$ cat src/rtl/manchester_frame_deframer.sv
// ---------------------------------------------------------------------------
// manchester_frame_deframer
//
// Purpose: frames a recovered serial bit stream. The block hunts for a 16-bit
// sync word, then collects PAYLOAD_BITS payload bits and an 8-bit CRC
// (CRC-8, poly 0x07, init 0x00, MSB first). A CRC match publishes the
// payload. A mismatch, or loss of CDR lock mid-frame, counts as an error.
//
// Ports:
//   clk_link    in   link clock (200 MHz)
//   rst_n       in   synchronous active-low reset
//   bit_in      in   recovered bit, qualified by bit_valid
//   bit_valid   in   one-cycle strobe per recovered bit
//   cdr_locked  in   CDR lock status; bits are accepted only while locked
//   frame_data  out  payload of the last good frame
//   frame_valid out  one-cycle pulse when a good frame completes
//   crc_err     out  one-cycle pulse when a frame ends with a bad CRC
//   in_frame    out  high while collecting payload or CRC
//   good_cnt    out  saturating count of good frames
//   err_cnt     out  saturating count of CRC errors plus aborted frames
// ---------------------------------------------------------------------------
`timescale 1ns/1ps

module manchester_frame_deframer #(
  parameter logic [15:0] SYNC_WORD    = 16'hD5AA,
  parameter int          PAYLOAD_BITS = 32
) (
  input  logic                    clk_link,
  input  logic                    rst_n,
  input  logic                    bit_in,
  input  logic                    bit_valid,
  input  logic                    cdr_locked,
  output logic [PAYLOAD_BITS-1:0] frame_data,
  output logic                    frame_valid,
  output logic                    crc_err,
  output logic                    in_frame,
  output logic [15:0]             good_cnt,
  output logic [15:0]             err_cnt
);

  if (SYNC_WORD == 16'h0000 || PAYLOAD_BITS < 8 || PAYLOAD_BITS > 64 ||
      (PAYLOAD_BITS % 8) != 0) begin : g_bad_params
    $error("manchester_frame_deframer: illegal SYNC_WORD or PAYLOAD_BITS");
  end

  localparam logic [1:0] HUNT    = 2'd0;
  localparam logic [1:0] PAYLOAD = 2'd1;
  localparam logic [1:0] CRC     = 2'd2;

  // One counter serves both the payload and the 8-bit CRC phase.
  localparam int                CNT_W        = $clog2(PAYLOAD_BITS);
  localparam logic [CNT_W-1:0]  LAST_PAYLOAD = CNT_W'(PAYLOAD_BITS - 1);
  localparam logic [CNT_W-1:0]  LAST_CRC     = CNT_W'(7);

  logic [1:0]              state;
  logic [15:0]             sreg;
  logic [CNT_W-1:0]        bit_cnt;
  logic [7:0]              crc;
  logic [7:0]              rx_crc;
  logic [PAYLOAD_BITS-1:0] payload;

  logic [15:0] sreg_next;
  logic [7:0]  crc_next;
  logic [7:0]  rx_crc_next;
  logic        crc_ok;

  function automatic logic [15:0] sat_inc(input logic [15:0] v);
    return (v == 16'hFFFF) ? v : v + 16'd1;
  endfunction

  // NOTE: every output of an always_comb gets a value before any branch, so
  // no path can leave it unassigned and infer a latch.
  always_comb begin
    sreg_next   = {sreg[14:0], bit_in};
    crc_next    = {crc[6:0], 1'b0} ^ ((crc[7] ^ bit_in) ? 8'h07 : 8'h00);
    rx_crc_next = {rx_crc[6:0], bit_in};
    // crc already holds the final payload CRC while in the CRC state.
    crc_ok      = (rx_crc_next == crc);
  end

  // NOTE: all state is updated with non-blocking assignments so every
  // register samples the pre-edge values, independent of statement order.
  always_ff @(posedge clk_link) begin
    frame_valid <= 1'b0;
    crc_err     <= 1'b0;
    if (!rst_n) begin
      // NOTE: the payload shift register is reset along with the control
      // state; it is small, and a defined frame_data after reset needs it.
      state      <= HUNT;
      sreg       <= '0;
      bit_cnt    <= '0;
      crc        <= '0;
      rx_crc     <= '0;
      payload    <= '0;
      frame_data <= '0;
      in_frame   <= 1'b0;
      good_cnt   <= '0;
      err_cnt    <= '0;
    end else begin
      case (state)
        HUNT: begin
          if (!cdr_locked) begin
            sreg <= '0;
          end else if (bit_valid) begin
            sreg <= sreg_next;
            if (sreg_next == SYNC_WORD) begin
              state    <= PAYLOAD;
              in_frame <= 1'b1;
              bit_cnt  <= '0;
              crc      <= 8'h00;
            end
          end
        end

        PAYLOAD, CRC: begin
          if (!cdr_locked) begin
            // Lock lost mid-frame: drop it silently apart from the count.
            state    <= HUNT;
            in_frame <= 1'b0;
            sreg     <= '0;
            bit_cnt  <= '0;
            err_cnt  <= sat_inc(err_cnt);
          end else if (bit_valid) begin
            if (state == PAYLOAD) begin
              payload <= {payload[PAYLOAD_BITS-2:0], bit_in};
              crc     <= crc_next;
              if (bit_cnt == LAST_PAYLOAD) begin
                state   <= CRC;
                bit_cnt <= '0;
              end else begin
                bit_cnt <= bit_cnt + 1'b1;
              end
            end else begin
              rx_crc <= rx_crc_next;
              if (bit_cnt == LAST_CRC) begin
                // Clearing sreg keeps CRC bits out of the next sync search.
                state    <= HUNT;
                in_frame <= 1'b0;
                sreg     <= '0;
                bit_cnt  <= '0;
                if (crc_ok) begin
                  frame_valid <= 1'b1;
                  frame_data  <= payload;
                  good_cnt    <= sat_inc(good_cnt);
                end else begin
                  crc_err <= 1'b1;
                  err_cnt <= sat_inc(err_cnt);
                end
              end else begin
                bit_cnt <= bit_cnt + 1'b1;
              end
            end
          end
        end

        default: begin
          state    <= HUNT;
          in_frame <= 1'b0;
          sreg     <= '0;
          bit_cnt  <= '0;
        end
      endcase
    end
  end

endmodule

$ cat config.mk
export PLATFORM = ihp-sg13g2
export DESIGN_NAME = manchester_frame_deframer
export DESIGN_NICKNAME = d
export VERILOG_FILES = /design/src/rtl/manchester_frame_deframer.sv
export SDC_FILE = /design/constraint.sdc
export NUM_CORES = 1
export LEC_CHECK = 0
export BUFFER_PORTS_ARGS = -buffer_cell sg13g2_buf_2
export CAP_MARGIN = 0
export CORE_AREA = 20 20 174 177
export CTS_CLUSTER_SIZE = 4
export DETAILED_ROUTE_END_ITERATION = 8
export DIE_AREA = 0 0 194 197
export PLACE_DENSITY = 0.81
export SKIP_LAST_GASP = 1
export SLEW_MARGIN = 20
export SYNTH_ARGS = -nofsm -noshare
export SYNTH_HDL_FRONTEND = slang
export SYNTH_SLANG_ARGS = --single-unit
$ cat constraint.sdc
create_clock -name clk_link -period 1.53 [get_ports clk_link]
set_clock_uncertainty 0.05 [all_clocks]
set_input_delay 0.306 -clock clk_link [delete_from_list [all_inputs] [get_ports clk_link]]
set_output_delay 0.306 -clock clk_link [all_outputs]
set_load 0.1 [all_outputs]
; After elaboration in Yosys (flattened, before gate mapping)
; Index checks and enable logic that the tools add are counted.
[totals]
ff_bits = 136
latchBits = 0
ram_bits = 0
rom_bits = 0
in_bits = 5
output_inout_bits = 67
wordCells = 111
n_memories = 0
[classes]
add_sub_neg = 3
mul = 0
div = 0
n_lt_le_gt_ge = 0
eq_ne = 24
shifts = 0
mux = 49
n_bitwise = 9
reduce_logical = 14
[op_table]
columns = cell, n
row1 = $mux 16, 6
row2 = $mux 15, 6
row3 = $eq 16x16->1 const B, 3
row4 = $mux 8, 6
row5 = $mux 5, 8
row6 = $add 16x1->16 const B, 2
row7 = $pmux 15 s2, 1
row8 = $ne 2x2->1 const B, 9
row9 = $reduce_and 6->1, 3
row10 = $mux 2, 8
row11 = $pmux 8 s2, 1
row12 = $reduce_and 4->1, 4
row13 = $reduce_and 7->1, 2
row14 = $ne 3x3->1 const B, 4
row15 = $pmux 5 s2, 1
row16 = $mux 1, 9
row17 = $eq 8x8->1, 1
row18 = $ne 4x4->1 const B, 2
row19 = $xor 8x3->8, 1
row20 = $not 1->1, 7
row21 = $reduce_or 6->1, 1
row22 = $add 5x1->5 const B, 1
row23 = $eq 5x3->1 const B, 1
row24 = $eq 5x5->1 const B, 1
row25 = 11 further kinds, 11

; Logic depth before layout (Yosys ltp)
; Gate-level depths: netlist of run 1.
[depth]
word_depth = 7
ltp_mapped = 10
mapped_depth_nobuf = 6

; Worst setup path before layout of run 1
; OpenSTA, ideal clock, no wires.
[synth_path]
kind = reg-to-reg
from = register err_cnt[2]
to = register err_cnt[14]
setup_ns = 0.117
arrival_ns = 1.519
slack_ns = -0.156
stages_incl_launch_ff = 8
n_path_buf = 1
synth_period_minus_slack_ns = 1.686
cell_sequence = dfrbpq_1 -> and4_1 -> and4_1 -> buf_2 -> nand4_1 -> o21ai_1 -> mux2_1 -> and2_1
[synth_between]
elab_chain_cells = 7
elab_cells_between_ends = 8
cone_classes = add/sub (1) / eq/ne (1) / mux (6)
[synth_rtl]
columns = element, line
row1 = start: declaration, 38  ; output logic [15:0] err_cnt
row2 = start signal: assignment, 122  ; err_cnt <= sat_inc(err_cnt);
row3 = start signal: assignment, 147  ; err_cnt <= sat_inc(err_cnt);
row4 = $add 16x1->16 / $eq 16x16->1 (equally long branches), 68  ; return (v == 16'hFFFF) ? v : v + 16'd1;
row5 = $mux 16 (*), 68
row6 = $mux 16, 141  ; if (crc_ok) begin
row7 = $mux 16, 135  ; if (bit_cnt == LAST_CRC) begin
row8 = $mux 16, 124  ; if (state == PAYLOAD) begin
row9 = $mux 16, 123  ; end else if (bit_valid) begin
row10 = $mux 16 (*), 116  ; if (!cdr_locked) begin
; Mark *: on every way between the ends. The rest lies on a longest branch, timed or not. The select of a mux whose other input is x is not followed.
; A chain may end at the register's enable or synchronous reset.

; Worst setup path in the final report of run 1
[layout_path]
from = register rx_crc[1]
to = register good_cnt[9]
[layout_between]
elab_chain_cells = 2
[layout_rtl]
columns = element, line
row1 = start: declaration, 59  ; logic [7:0] rx_crc;
row2 = start signal: assignment, 134  ; rx_crc <= rx_crc_next;
row3 = $eq 8x8->1, 78  ; crc_ok = (rx_crc_next == crc);
row4 = $reduce_and 7->1 (no line), n/a
row5 = end signal: assignment, 144  ; good_cnt <= sat_inc(good_cnt);
row6 = end: declaration, 37  ; output logic [15:0] good_cnt,
; Every way passes these cells.

==> Implementation_results.wiki, run 1 <==
{| class="wikitable"
! Metric !! Value
|-
| Root buffer cell || sg13g2_buf_8
|-
| Inserted Clock Buffers || 49
|-
| Total I/O pin count || 72
|-
| Most frequent cells in the layout || sg13g2_tiehi, sg13g2_dfrbpq_1, sg13g2_buf_2
|-
| Total wire length || 22000 µm
|-
| Detailed-router iteration count before antenna repair || 4
|-
| Worst slack, placed || -0.0181 ns
|-
| Path class of the lowest-slack min-delay path || in -> reg
|-
| Worst-path maximum fanout || 8
|-
| Compound-gate portion of the synthesized area || 8.52%
|-
| Placeable core region || 23200 µm²
|-
| Cell Pwr Density || 592 nW/µm²
|-
| Clock Latency Late Sink || 0.38 ns
|-
| Fill cell count || about 1100
|-
| Average wire per cell in the routed design || 22.3 µm
|-
| Final number of setup-violating endpoints || 0
|-
| Number of buffers added to fix hold violations after cts || 0
|-
| Req. time, crit path || 1.71 ns
|-
| Max Freq || just under 700 MHz
|-
| Leading cell type in the layout, fill and taps excluded || sg13g2_tiehi
|-
| Setup TNS || 0 ns
|-
| Simple-gate share of the synthesized area || 19.9%
|-
| Mean post-synth cell area || 18.1 µm²
|-
| Max clock buf depth || 3
|-
| Post-layout min period || between 1 and 1.5 ns
|-
| Count of placed standard cells in the final layout, fillers left out || 985
|-
| Layout area overhead || 29.5%
|-
| Number of diodes added for antenna fixing || 0
|-
| Area enclosed by the die boundary || 38200 µm²
|-
| Fraction of synthesized cell area in xor and xnor cells || 4.25%
|-
| Clk pin slew, worst setup/hold paths || 0.02 ns
|-
| Chip height || 197 µm
|-
| Max-slew headroom || 88.7%
|-
| Sort of element at the start of the critical path || flip-flop
|-
| Global Route Usage Sum || 7.64%
|-
| Max VDD drop || 12.1 mV
|-
| Final number of hold-violating endpoints || 0
|-
| Sequential-to-total area share from yosys stat || 54.1%
|-
| Count of antenna-violating nets left after detailed routing || 0
|-
| Antenna violations before repair || 0
|-
| Max-cap viol count || 0
|-
| Die width || 194 µm
|-
| GR Overflow Total || 0
|-
| Post-synthesis register bit count || 136
|-
| Total number of H-tree levels || 5
|-
| Number of global-route vias before repair || 5352
|-
| Inst Count DP || 916
|-
| Dominant combinational cell family by area after synthesis || simple AND/OR/NAND/NOR gates
|-
| Share of cell area taken by muxes after synthesis || 7.81%
|-
| Data arrival time at the worst-slack endpoint || 1.65 ns
|-
| Clock tree from TritonCTS || done
|-
| Count of yosys warnings during synthesis || 1
|-
| Design area || 15900 µm²
|-
| DRT iter0 DRCs || 274
|-
| Number of max-fanout violations in the final report || 1
|-
| Initial core utilization || 53.0%
|-
| Ratio of cells with drive above 1 in the final layout || 19.1%
|-
| Tcrit/Tclk final || 96.2%
|-
| Avg Vias per Cell || 5.33
|-
| Final net count || 980
|-
| Combined area of all synthesized cells || 12300 µm²
|-
| Unique cell type count in the Yosys netlist || 35
|-
| Remaining routing DRC violations || 0
|-
| Global-route wire length before repair || 34400 µm
|-
| WS Path Type || reg -> reg
|-
| Count of buffers from port buffering || 71
|-
| Leakage || 566 nW
|-
| Pin count of the biggest net entering global routing || 17
|-
| Number of instances in the synthesized netlist || 680
|-
| Count of pins over their slew limit || 0
|-
| Placer's final routability congestion estimate || 0.472
|-
| Transition time at the pin with the least slew margin || 0.282 ns
|-
| Vias || 5250
|-
| Final HPWL from detailed placement || 15400 µm
|-
| Failing checks || max-fanout violations
|-
| Number of tap instances || 0
|-
| Setup slack of the critical path after layout || 0.0588 ns
|-
| Unrepaired setup endpoints after global routing || true
|-
| Standard-cell row count || 40
|-
| Cell area after placement || 14200 µm²
|-
| Status || finished, violations left
|-
| Clock sink count || ~140
|-
| Critical Path End Type || flip-flop
|}
-- critical path, cell delays in order (launching register included) --
cell and delay (ns):
sg13g2_dfrbpq_1 0.20, sg13g2_xor2_1 0.13, sg13g2_nor4_2 0.22, sg13g2_nand4_1 0.16
sg13g2_buf_4 0.15, sg13g2_buf_8 0.09, sg13g2_nor4_2 0.15, sg13g2_xnor2_1 0.11
sg13g2_nor2_1 0.09
-- timing repair --
item                                    CTS  global route
resized for setup                         0            19
pin swaps                                 1            10
setup buffers                             0             9
endpoints found under the setup margin    2            66
-- power breakdown --
group | total [mW] | internal, mW | switching [mW]
Clock | 4.45 | 3.14 | 1.31
Sequential | 4.82 | 4.82 | 0.000629
Combinational | 0.156 | 0.0416 | 0.114
-- stage by stage --
step	util, %	hold WS (ns)	power, mW
after floorplan	-	0.234	4.97
after global placement	61.2	0.245	5.01
after detailed placement	61.2	0.253	5.01
after CTS	68.0	0.131	9.47
after global routing	68.6	0.107	9.68
final	68.6	0.136	9.43
-- final timing paths --
kind | start | end | slack (ns) | depth (start not counted)
setup reg to reg | rx_crc[1] | good_cnt[9] | 0.06 | 8
hold / removal | rst_n | crc_err | 0.14 | 3
hold reg to reg | payload[0] | payload[1] | 0.25 | 2
setup / recovery | rx_crc[1] | good_cnt[9] | 0.06 | 8
-- flip-flops by register name (all words and copies together), names as in the netlist --
| name | count |
|---|---|
| bit_cnt | 5 |
| crc_err | 1 |
| frame_valid | 1 |
| rx_crc | 7 |
| in_frame | 1 |
| frame_data | 32 |
| err_cnt | 16 |
| good_cnt | 16 |
| payload | 32 |
| state | 2 |
| sreg | 15 |
| crc | 8 |
-- layout make-up --
class | instances | area, µm² | area share, %
clock inverters | 8 | 43.5 | 0.273
tie cells | 136 | 987 | 6.20
multi-input cells | 470 | 5020 | 31.5
flip-flops and latches | 136 | 6710 | 42.1
clock buffers | 53 | 1530 | 9.62
repair buffers | 158 | 1510 | 9.50
inverters | 24 | 132 | 0.831
-- cell families after synthesis --
kind of cell,count (synthesis)
and+or+nand+nor,266
muxes,53
other,1
xor gates and xnor gates,36
AOI/OAI and AO/OA,115
buffers and inverters,73
DFF,136
-- per-layer routing --
layer	vias up	track usage, %	wire [µm]	part of all wire (%)
Metal1	2867	-	-	-
Metal2	2281	19.8	12600	57
Metal3	100	11.5	8870	40
Metal4	2	0.0689	528	2.4
Metal5	-	0	1	0.0046
-- synthesized netlist by cell type (all sizes together) --
master	instances	area, µm²
inv	24	132
and3	2	25.4
xor2	16	232
nand3	19	172
nand2	60	439
a21oi	59	535
buf	49	523
tiehi	1	7.26
nor2b	7	67.1
nor2	46	337
a22oi	1	10.8
or4	4	58.1
and4	6	87.1
nor3	10	112
xnor2	20	290
nand3b	2	25.4
nand4	9	98.0
a21o	1	12.7
nand2b	11	99.8
or2	3	27.2
o21ai	54	490
dfrbpq	136	6660
or3	2	25.4
mux2	53	962
and2	70	635
nor4	15	240
(Power assumes the default switching activity.)
==> inputs of run 2 (changes only) <==
--- a/config.mk
+++ b/config.mk
@@ -5,13 +5,14 @@
 export SDC_FILE = /design/constraint.sdc
 export NUM_CORES = 1
 export LEC_CHECK = 0
+export ABC_AREA = 1
 export BUFFER_PORTS_ARGS = -buffer_cell sg13g2_buf_2
 export CAP_MARGIN = 0
-export CORE_AREA = 20 20 174 177
+export CORE_AREA = 20 20 169 172
 export CTS_CLUSTER_SIZE = 4
 export DETAILED_ROUTE_END_ITERATION = 8
-export DIE_AREA = 0 0 194 197
-export PLACE_DENSITY = 0.81
+export DIE_AREA = 0 0 189 192
+export PLACE_DENSITY = 0.82
 export SKIP_LAST_GASP = 1
 export SLEW_MARGIN = 20
 export SYNTH_ARGS = -nofsm -noshare
==> Implementation_results.wiki, run 2 <==
{| class="wikitable"
! Metric !! Value
|-
| Root buffer cell || sg13g2_buf_8
|-
| Average wire per cell in the routed design || 21.2 µm
|-
| List of most frequent post-synthesis cells || sg13g2_dfrbpq_1, sg13g2_a21oi_1, sg13g2_o21ai_1
|-
| Unique cell type count in the Yosys netlist || 28
|-
| Standard-cell row count || 39
|-
| Data arrival time at the worst-slack endpoint || 1.93 ns
|-
| GR Overflow Total || 0
|-
| Fill cell count || 935
|-
| Number of global-route vias before repair || 5730
|-
| Antenna violations before repair || 0
|-
| Chip height || 192 µm
|-
| WS Path Type || reg -> reg
|-
| Most used standard cell by instance count after synthesis || sg13g2_dfrbpq_1
|-
| Sequential-to-total area share from yosys stat || 57.4%
|-
| Pin count of the biggest net entering global routing || 17
|-
| Area enclosed by the die boundary || 36300 µm²
|-
| Clock Latency Late Sink || about 0.37 ns
|-
| Area share of the largest cell type after synthesis || approximately 57%
|-
| Inserted Clock Buffers || 49
|-
| Critical Path End Type || flip-flop
|-
| Mean post-synth cell area || 16.2 µm²
|-
| Count of buffers from port buffering || 71
|-
| Inst Count DP || between 1000 and 1500
|-
| Most frequent cells in the layout || sg13g2_tiehi, sg13g2_dfrbpq_1, sg13g2_a21oi_1
|-
| Tcrit/Tclk final || 113%
|-
| Total I/O pin count || 72
|-
| Clk pin slew, worst setup/hold paths || 0.03 ns
|-
| Remaining routing DRC violations || 0
|-
| Transition time at the pin with the least slew margin || 0.255 ns
|-
| Metal3 routed WL || 9270 µm
|-
| Placer's final routability congestion estimate || 0.503
|-
| Initial core utilization || 52.9%
|-
| Clock sink count || 136
|-
| DRT iter0 DRCs || 270
|-
| Max VDD drop || just under 10 mV
|-
| Total number of H-tree levels || 5
|-
| Max-cap viol count || 0
|-
| Total wire length || ~23000 µm
|-
| Most used DFF post-synth || sg13g2_dfrbpq_1
|-
| Global Route Usage Sum || 8.41%
|-
| Registers with the most flip-flops || frame_data x32, payload x32
|-
| Die width || around 190 µm
|-
| Highest metal layer with signal wires || Metal5
|-
| Sort of element at the start of the critical path || flip-flop
|-
| Max-slew headroom || 89.8%
|-
| Post-route total power || ~9.4 mW
|-
| Final number of setup-violating endpoints || 30
|-
| Placeable core region || 21900 µm²
|-
| Global-route wire length before repair || 35600 µm
|-
| Vias || ~5800
|-
| Count of placed standard cells in the final layout, fillers left out || 1092
|-
| Number of diodes added for antenna fixing || 0
|-
| Path class of the lowest-slack min-delay path || in -> reg
|-
| Count of antenna-violating nets left after detailed routing || 0
|-
| Clock tree from TritonCTS || done
|-
| Number of tap instances || 0
|-
| Avg Vias per Cell || 5.35
|-
| Number of buffers added to fix hold violations after cts || 0
|-
| Detailed-router iteration count before antenna repair || 5
|-
| Amount of wire on Metal4 after detailed routing || 1070 µm
|-
| Final HPWL from detailed placement || 16400 µm
|-
| Setup slack of the critical path after layout || -0.199 ns
|-
| Layout area overhead || 39.7%
|-
| Worst-path maximum fanout || 7
|-
| Leading cell type in the layout, fill and taps excluded || sg13g2_tiehi
|-
| Routed length on Metal2 || approximately 13000 µm
|-
| Req. time, crit path || around 1.7 ns
|-
| Cell accounting for the most synthesized area || sg13g2_dfrbpq_1
|-
| Count of pins over their slew limit || 0
|-
| Failing checks || max-fanout violations, negative setup slack
|-
| Largest cells by area after synthesis || sg13g2_dfrbpq_1, sg13g2_a21oi_1, sg13g2_o21ai_1
|-
| Status || finished, violations left
|-
| Cell Pwr Density || 581 nW/µm²
|-
| Final net count || 1090
|-
| Leakage || approximately 480 nW
|-
| Util after Layout || 73.9%
|-
| Post-layout min period || 1.73 ns
|-
| Number of instances in the synthesized netlist || 715
|-
| Combined area of all synthesized cells || 11600 µm²
|-
| Final number of hold-violating endpoints || 0
|-
| Unrepaired setup endpoints after global routing || true
|-
| Post-synthesis register bit count || ~140
|-
| Ratio of cells with drive above 1 in the final layout || 22.3%
|-
| Final-layout worst hold slack || 0.227 ns
|-
| Count of yosys warnings during synthesis || 1
|-
| Max clock buf depth || 3
|-
| Number of max-fanout violations in the final report || 1
|-
| Max Freq || 579 MHz
|}
run 2: cell count changes after synthesis, sizes merged, moves of 23 or more:
cell / delta
nor2: +23
a21oi: +65
and2: -68
mux2: -53
o21ai: +28
inv: +57
run 2: power by group:
group / switching, mW / internal (mW) / total, mW
clock network: 1.28 / 3.12 / 4.40
logic: 0.130 / 0.0427 / 0.172
registers: 0.0103 / 4.85 / 4.86
run 2: routing by layer:
| layer | GRT usage, % | vias to the layer above |
|---|---|---|
| Metal1 | - | 3095 |
| Metal2 | 22.4 | 2547 |
| Metal3 | 12.4 | 192 |
| Metal4 | 0.187 | 4 |
| Metal5 | 0 | - |
run 2: critical path, stage by stage, from the launching register on:
cell	delay [ns]
sg13g2_dfrbpq_2	0.18
sg13g2_nand2_2	0.06
sg13g2_nor2_2	0.08
sg13g2_nand2_2	0.07
sg13g2_nor2b_2	0.08
sg13g2_nand2_2	0.08
sg13g2_nor2b_2	0.07
sg13g2_nand2_2	0.06
sg13g2_nor2_2	0.08
sg13g2_nand3_1	0.14
sg13g2_nor2b_2	0.09
sg13g2_nand4_1	0.12
sg13g2_buf_4	0.15
sg13g2_buf_8	0.09
sg13g2_buf_2	0.07
sg13g2_a21oi_2	0.05
sg13g2_and2_1	0.09
run 2: metrics by stage:
| stage | instance area [µm²] | setup slack, ns | setup TNS (ns) |
|---|---|---|---|
| 2_1_floorplan | 12700 | -0.381 | -8.59 |
| 3_3_place_gp | 14300 | -0.0240 | -0.158 |
| 3_5_place_dp | 14300 | -0.183 | -2.68 |
| 5_1_grt | 16200 | -0.316 | -8.10 |
| 4_1_cts | 16000 | -0.105 | -1.17 |
| 6_report | 16200 | -0.199 | -3.80 |
run 2: final timing paths:
kind	startpoint	end	slack (ns)	cells after the start
worst max-delay path	good_cnt[0]	good_cnt[6]	-0.20	16
worst min-delay path	bit_in	sreg[0]	0.23	4
worst max register to register	good_cnt[0]	good_cnt[6]	-0.20	16
worst min register to register	bit_cnt[2]	bit_cnt[2]	0.24	2
run 2: area by class of cell:
class                      instances  area (µm²)  area share [%]
multi-input combinational        455        4300            26.5
sequential                       136        6680            41.2
inverter                          81         464            2.86
clock inverter                     8        43.5           0.269
tie                              136         987            6.09
timing repair buffer             226        2230            13.7
clock buffer                      50        1510            9.32
run 2: timing repair:
item	4_1_cts	5_1_grt
cloned	0	0
setup buffers	23	6
pin swaps	5	9
gates resized for setup	4	41
endpoints found under the setup margin	26	51
run 2: cell families (layout without fill, tap and decap cells):
kind of cell | after synthesis | in the layout | share of synthesized area, %
AO/OA/AOI/OAI | 209 | 209 | 16.4
XOR/XNOR | 23 | 23 | 2.88
buffers and inverters | 123 | 365 | 7.11
flip-flops | 136 | 136 | 57.4
other | 1 | 136 | 0.0625
AND/OR/NAND/NOR | 223 | 223 | 16.1
==> inputs of run 3 (changes only) <==
--- a/config.mk
+++ b/config.mk
@@ -8,11 +8,13 @@
 export ABC_AREA = 1
 export BUFFER_PORTS_ARGS = -buffer_cell sg13g2_buf_2
 export CAP_MARGIN = 0
-export CORE_AREA = 20 20 169 172
+export CORE_AREA = 20 20 168 171
+export CTS_BUF_LIST = sg13g2_buf_4 sg13g2_buf_8
 export CTS_CLUSTER_SIZE = 4
 export DETAILED_ROUTE_END_ITERATION = 8
-export DIE_AREA = 0 0 189 192
-export PLACE_DENSITY = 0.82
+export DIE_AREA = 0 0 188 191
+export MAX_ROUTING_LAYER = Metal4
+export PLACE_DENSITY = 0.83
 export SKIP_LAST_GASP = 1
 export SLEW_MARGIN = 20
 export SYNTH_ARGS = -nofsm -noshare
==> Implementation_results.wiki, run 3 (synthesis results as in run 2) <==
{| class="wikitable"
! Metric !! Value
|-
| Number of tap instances || 0
|-
| Antenna violations before repair || 0
|-
| Total I/O pin count || 72
|-
| P_int || 7.25 mW
|-
| Sequential share of power || 56.9%
|-
| GR Overflow Total || 0
|-
| Count of pins over their slew limit || 0
|-
| Count of antenna-violating nets left after detailed routing || 0
|-
| Destination of the critical timing path || err_cnt[12]
|-
| WS Path Type || reg -> reg
|-
| Series of cell instances along the critical path || nand2_2 > nor3_2 > nand4_1 > nor3_2 > nand4_1 > nor3_2 > nand3_1 > buf_4 > nand2_2 > buf_8 > nand2_2 > a21oi_2
|-
| Fill cell count || 969
|-
| Global Route Usage Sum || 11.6%
|-
| Number of cells on the critical path || 12
|-
| Combinational power share || approximately 2%
|-
| Max-cap viol count || 0
|-
| Root buffer cell || sg13g2_buf_8
|-
| Chip height || 191 µm
|-
| Number of global-route vias before repair || 5881
|-
| Final number of setup-violating endpoints || 28
|-
| Inserted Clock Buffers || between 40 and 50
|-
| Vias || roughly 5900
|-
| Failing checks || max-fanout violations, negative setup slack
|-
| Number of buffer and inverter instances along the worst setup path || 2
|-
| Sort of element at the start of the critical path || flip-flop
|-
| DRT iter0 DRCs || 247
|-
| Registers with the most flip-flops || frame_data x32, payload x32
|-
| Max Freq || 572 MHz
|-
| Setup TNS || -3.43 ns
|-
| Count of buffers from port buffering || 71
|-
| Clk pin slew, worst setup/hold paths || 0.02 ns
|-
| Critical register-to-register path endpoint || err_cnt[12]
|-
| Remaining routing DRC violations || 0
|-
| Most frequent cells in the layout || sg13g2_buf_1, sg13g2_tiehi, sg13g2_dfrbpq_1
|-
| Slowest Stage Delay on Critical Path || 0.20 ns
|-
| Design area || 16000 µm²
|-
| Net switching power || 1.29 mW
|-
| Number of max-fanout violations in the final report || 1
|-
| Cell area after placement || 14100 µm²
|-
| Combined area of the multi-input logic cells || 4350 µm²
|-
| Setup slack of the critical path after layout || -0.218 ns
|-
| Worst reg-to-reg setup slack || -0.22 ns
|-
| Worst reg2reg path depth || 12
|-
| Placeable core region || 21800 µm²
|-
| Critical Path End Type || flip-flop
|-
| Post-layout min period || 1.75 ns
|-
| Worst R2R Start || err_cnt[0]
|-
| Cell Pwr Density || roughly 530 nW/µm²
|-
| Ratio of cells with drive above 1 in the final layout || 21.7%
|-
| Req. time, crit path || 1.65 ns
|-
| Data arrival time at the worst-slack endpoint || 1.87 ns
|-
| Clock tree from TritonCTS || done
|-
| Leakage || 473 nW
|-
| Number of buffers added to fix hold violations after cts || 0
|-
| Initial core utilization || 53.2%
|-
| Path class of the lowest-slack min-delay path || in -> reg
|-
| Leading cell type in the layout, fill and taps excluded || sg13g2_buf_1
|-
| Max clock buf depth || 3
|-
| Status || finished, violations left
|-
| Timing startpoint of the critical path || err_cnt[0]
|-
| Net switching share of the total power || 15.1%
|-
| Standard-cell row count || 39
|-
| Worst-path maximum fanout || 4
|-
| Global-route wire length before repair || 35500 µm
|-
| Worst slack, placed || -0.164 ns
|-
| Detailed-router iteration count before antenna repair || 4
|-
| Post-route total power || 8.54 mW
|-
| Number of diodes added for antenna fixing || 0
|-
| Unrepaired setup endpoints after global routing || true
|-
| Clock Latency Late Sink || 0.30 ns
|-
| Clock group share of total power || 41.1%
|-
| Transition time at the pin with the least slew margin || 0.234 ns
|-
| Area enclosed by the die boundary || 35900 µm²
|-
| Pin count of the biggest net entering global routing || 17
|-
| Avg Vias per Cell || 5.23
|-
| Placer's final routability congestion estimate || around 0.63
|-
| Final net count || 1119
|-
| Layout area overhead || 37.9%
|-
| Cell with the largest stage delay on the worst path || sg13g2_nand4_1
|-
| Total number of H-tree levels || 5
|-
| Cell type group with the largest total delay on the critical path || simple AND/OR/NAND/NOR gates
|-
| Average wire per cell in the routed design || between 20 and 25 µm
|-
| Max-slew headroom || between 90% and 100%
|-
| Die width || ~190 µm
|-
| Total wire length || 22400 µm
|-
| Clock sink count || 136
|-
| Final number of hold-violating endpoints || 0
|-
| Final HPWL from detailed placement || between 15000 and 20000 µm
|-
| Tcrit/Tclk final || 114%
|-
| Sequential standard cell area || 6680 µm²
|-
| Max VDD drop || 17.5 mV
|}
==> run 3: cell types whose count changed in the layout (fill, tap and decap cells not counted), sizes merged <==
cell  change
inv       +1
buf      +28
==> run 3: area by class of cell <==
cell class	count	share of cell area, %
inverters	81	2.90
flip-flops and latches	136	41.7
clock buffers	49	7.22
repair buffers	255	14.5
clock inverters	9	0.306
multi-input cells	455	27.2
tie cells	136	6.17
==> run 3: repair_timing <==
item	in CTS	in global routing
resized for setup	23	30
setup buffers	62	10
setup endpoints to repair	32	61
pin swaps	12	21
==> run 3: per-stage QoR <==
| step | hold WS [ns] | instances | util [%] |
|---|---|---|---|
| 2_1_floorplan | 0.219 | 850 | - |
| 3_3_place_gp | 0.233 | 1001 | 64.6 |
| 3_5_place_dp | 0.239 | 1001 | 64.6 |
| 4_1_cts | 0.196 | 1120 | 72.7 |
| 5_1_grt | 0.186 | 1121 | 73.4 |
| 6_report | 0.205 | 1121 | 73.4 |
==> run 3: layer usage <==
layer   global-route usage (%)  up-vias  wire length (µm)
Metal1                       -     3150                 -
Metal3                    12.3      117              9040
Metal5                       -        -                 0
Metal2                    22.3     2599             12800
Metal4                  0.0379        0               567
==> run 3: worst reg2reg max path: stages (launching register included) <==
cell             delay [ns]
sg13g2_dfrbpq_2        0.19
sg13g2_nand2_2         0.06
sg13g2_nor3_2          0.12
sg13g2_nand4_1         0.19
sg13g2_nor3_2          0.15
sg13g2_nand4_1         0.20
sg13g2_nor3_2          0.15
sg13g2_nand3_1         0.11
sg13g2_buf_4           0.11
sg13g2_nand2_2         0.07
sg13g2_buf_8           0.10
sg13g2_nand2_2         0.06
sg13g2_a21oi_2         0.06
==> run 3: power by group through the flow <==
| stage | clock network, mW | logic, mW | registers (mW) |
|---|---|---|---|
| 2_1_floorplan | 0 | 0.117 | 4.89 |
| 3_3_place_gp | 0 | 0.153 | 4.89 |
| 3_5_place_dp | 0 | 0.155 | 4.90 |
| 4_1_cts | 3.54 | 0.158 | 4.86 |
| 5_1_grt | 3.72 | 0.194 | 4.86 |
| 6_report | 3.51 | 0.171 | 4.86 |
==> run 3: worst min-delay path by stage <==
| stage | cells past startpoint | from | endpoint |
|---|---|---|---|
| CTS | 3 | rst_n | payload[0] |
| finish | 3 | rst_n | payload[0] |
| floorplan | 2 | payload[31] | payload[31] |
| global placement | 2 | bit_cnt[2] | bit_cnt[2] |
| global route | 3 | rst_n | payload[0] |
| detailed placement | 2 | bit_cnt[2] | bit_cnt[2] |
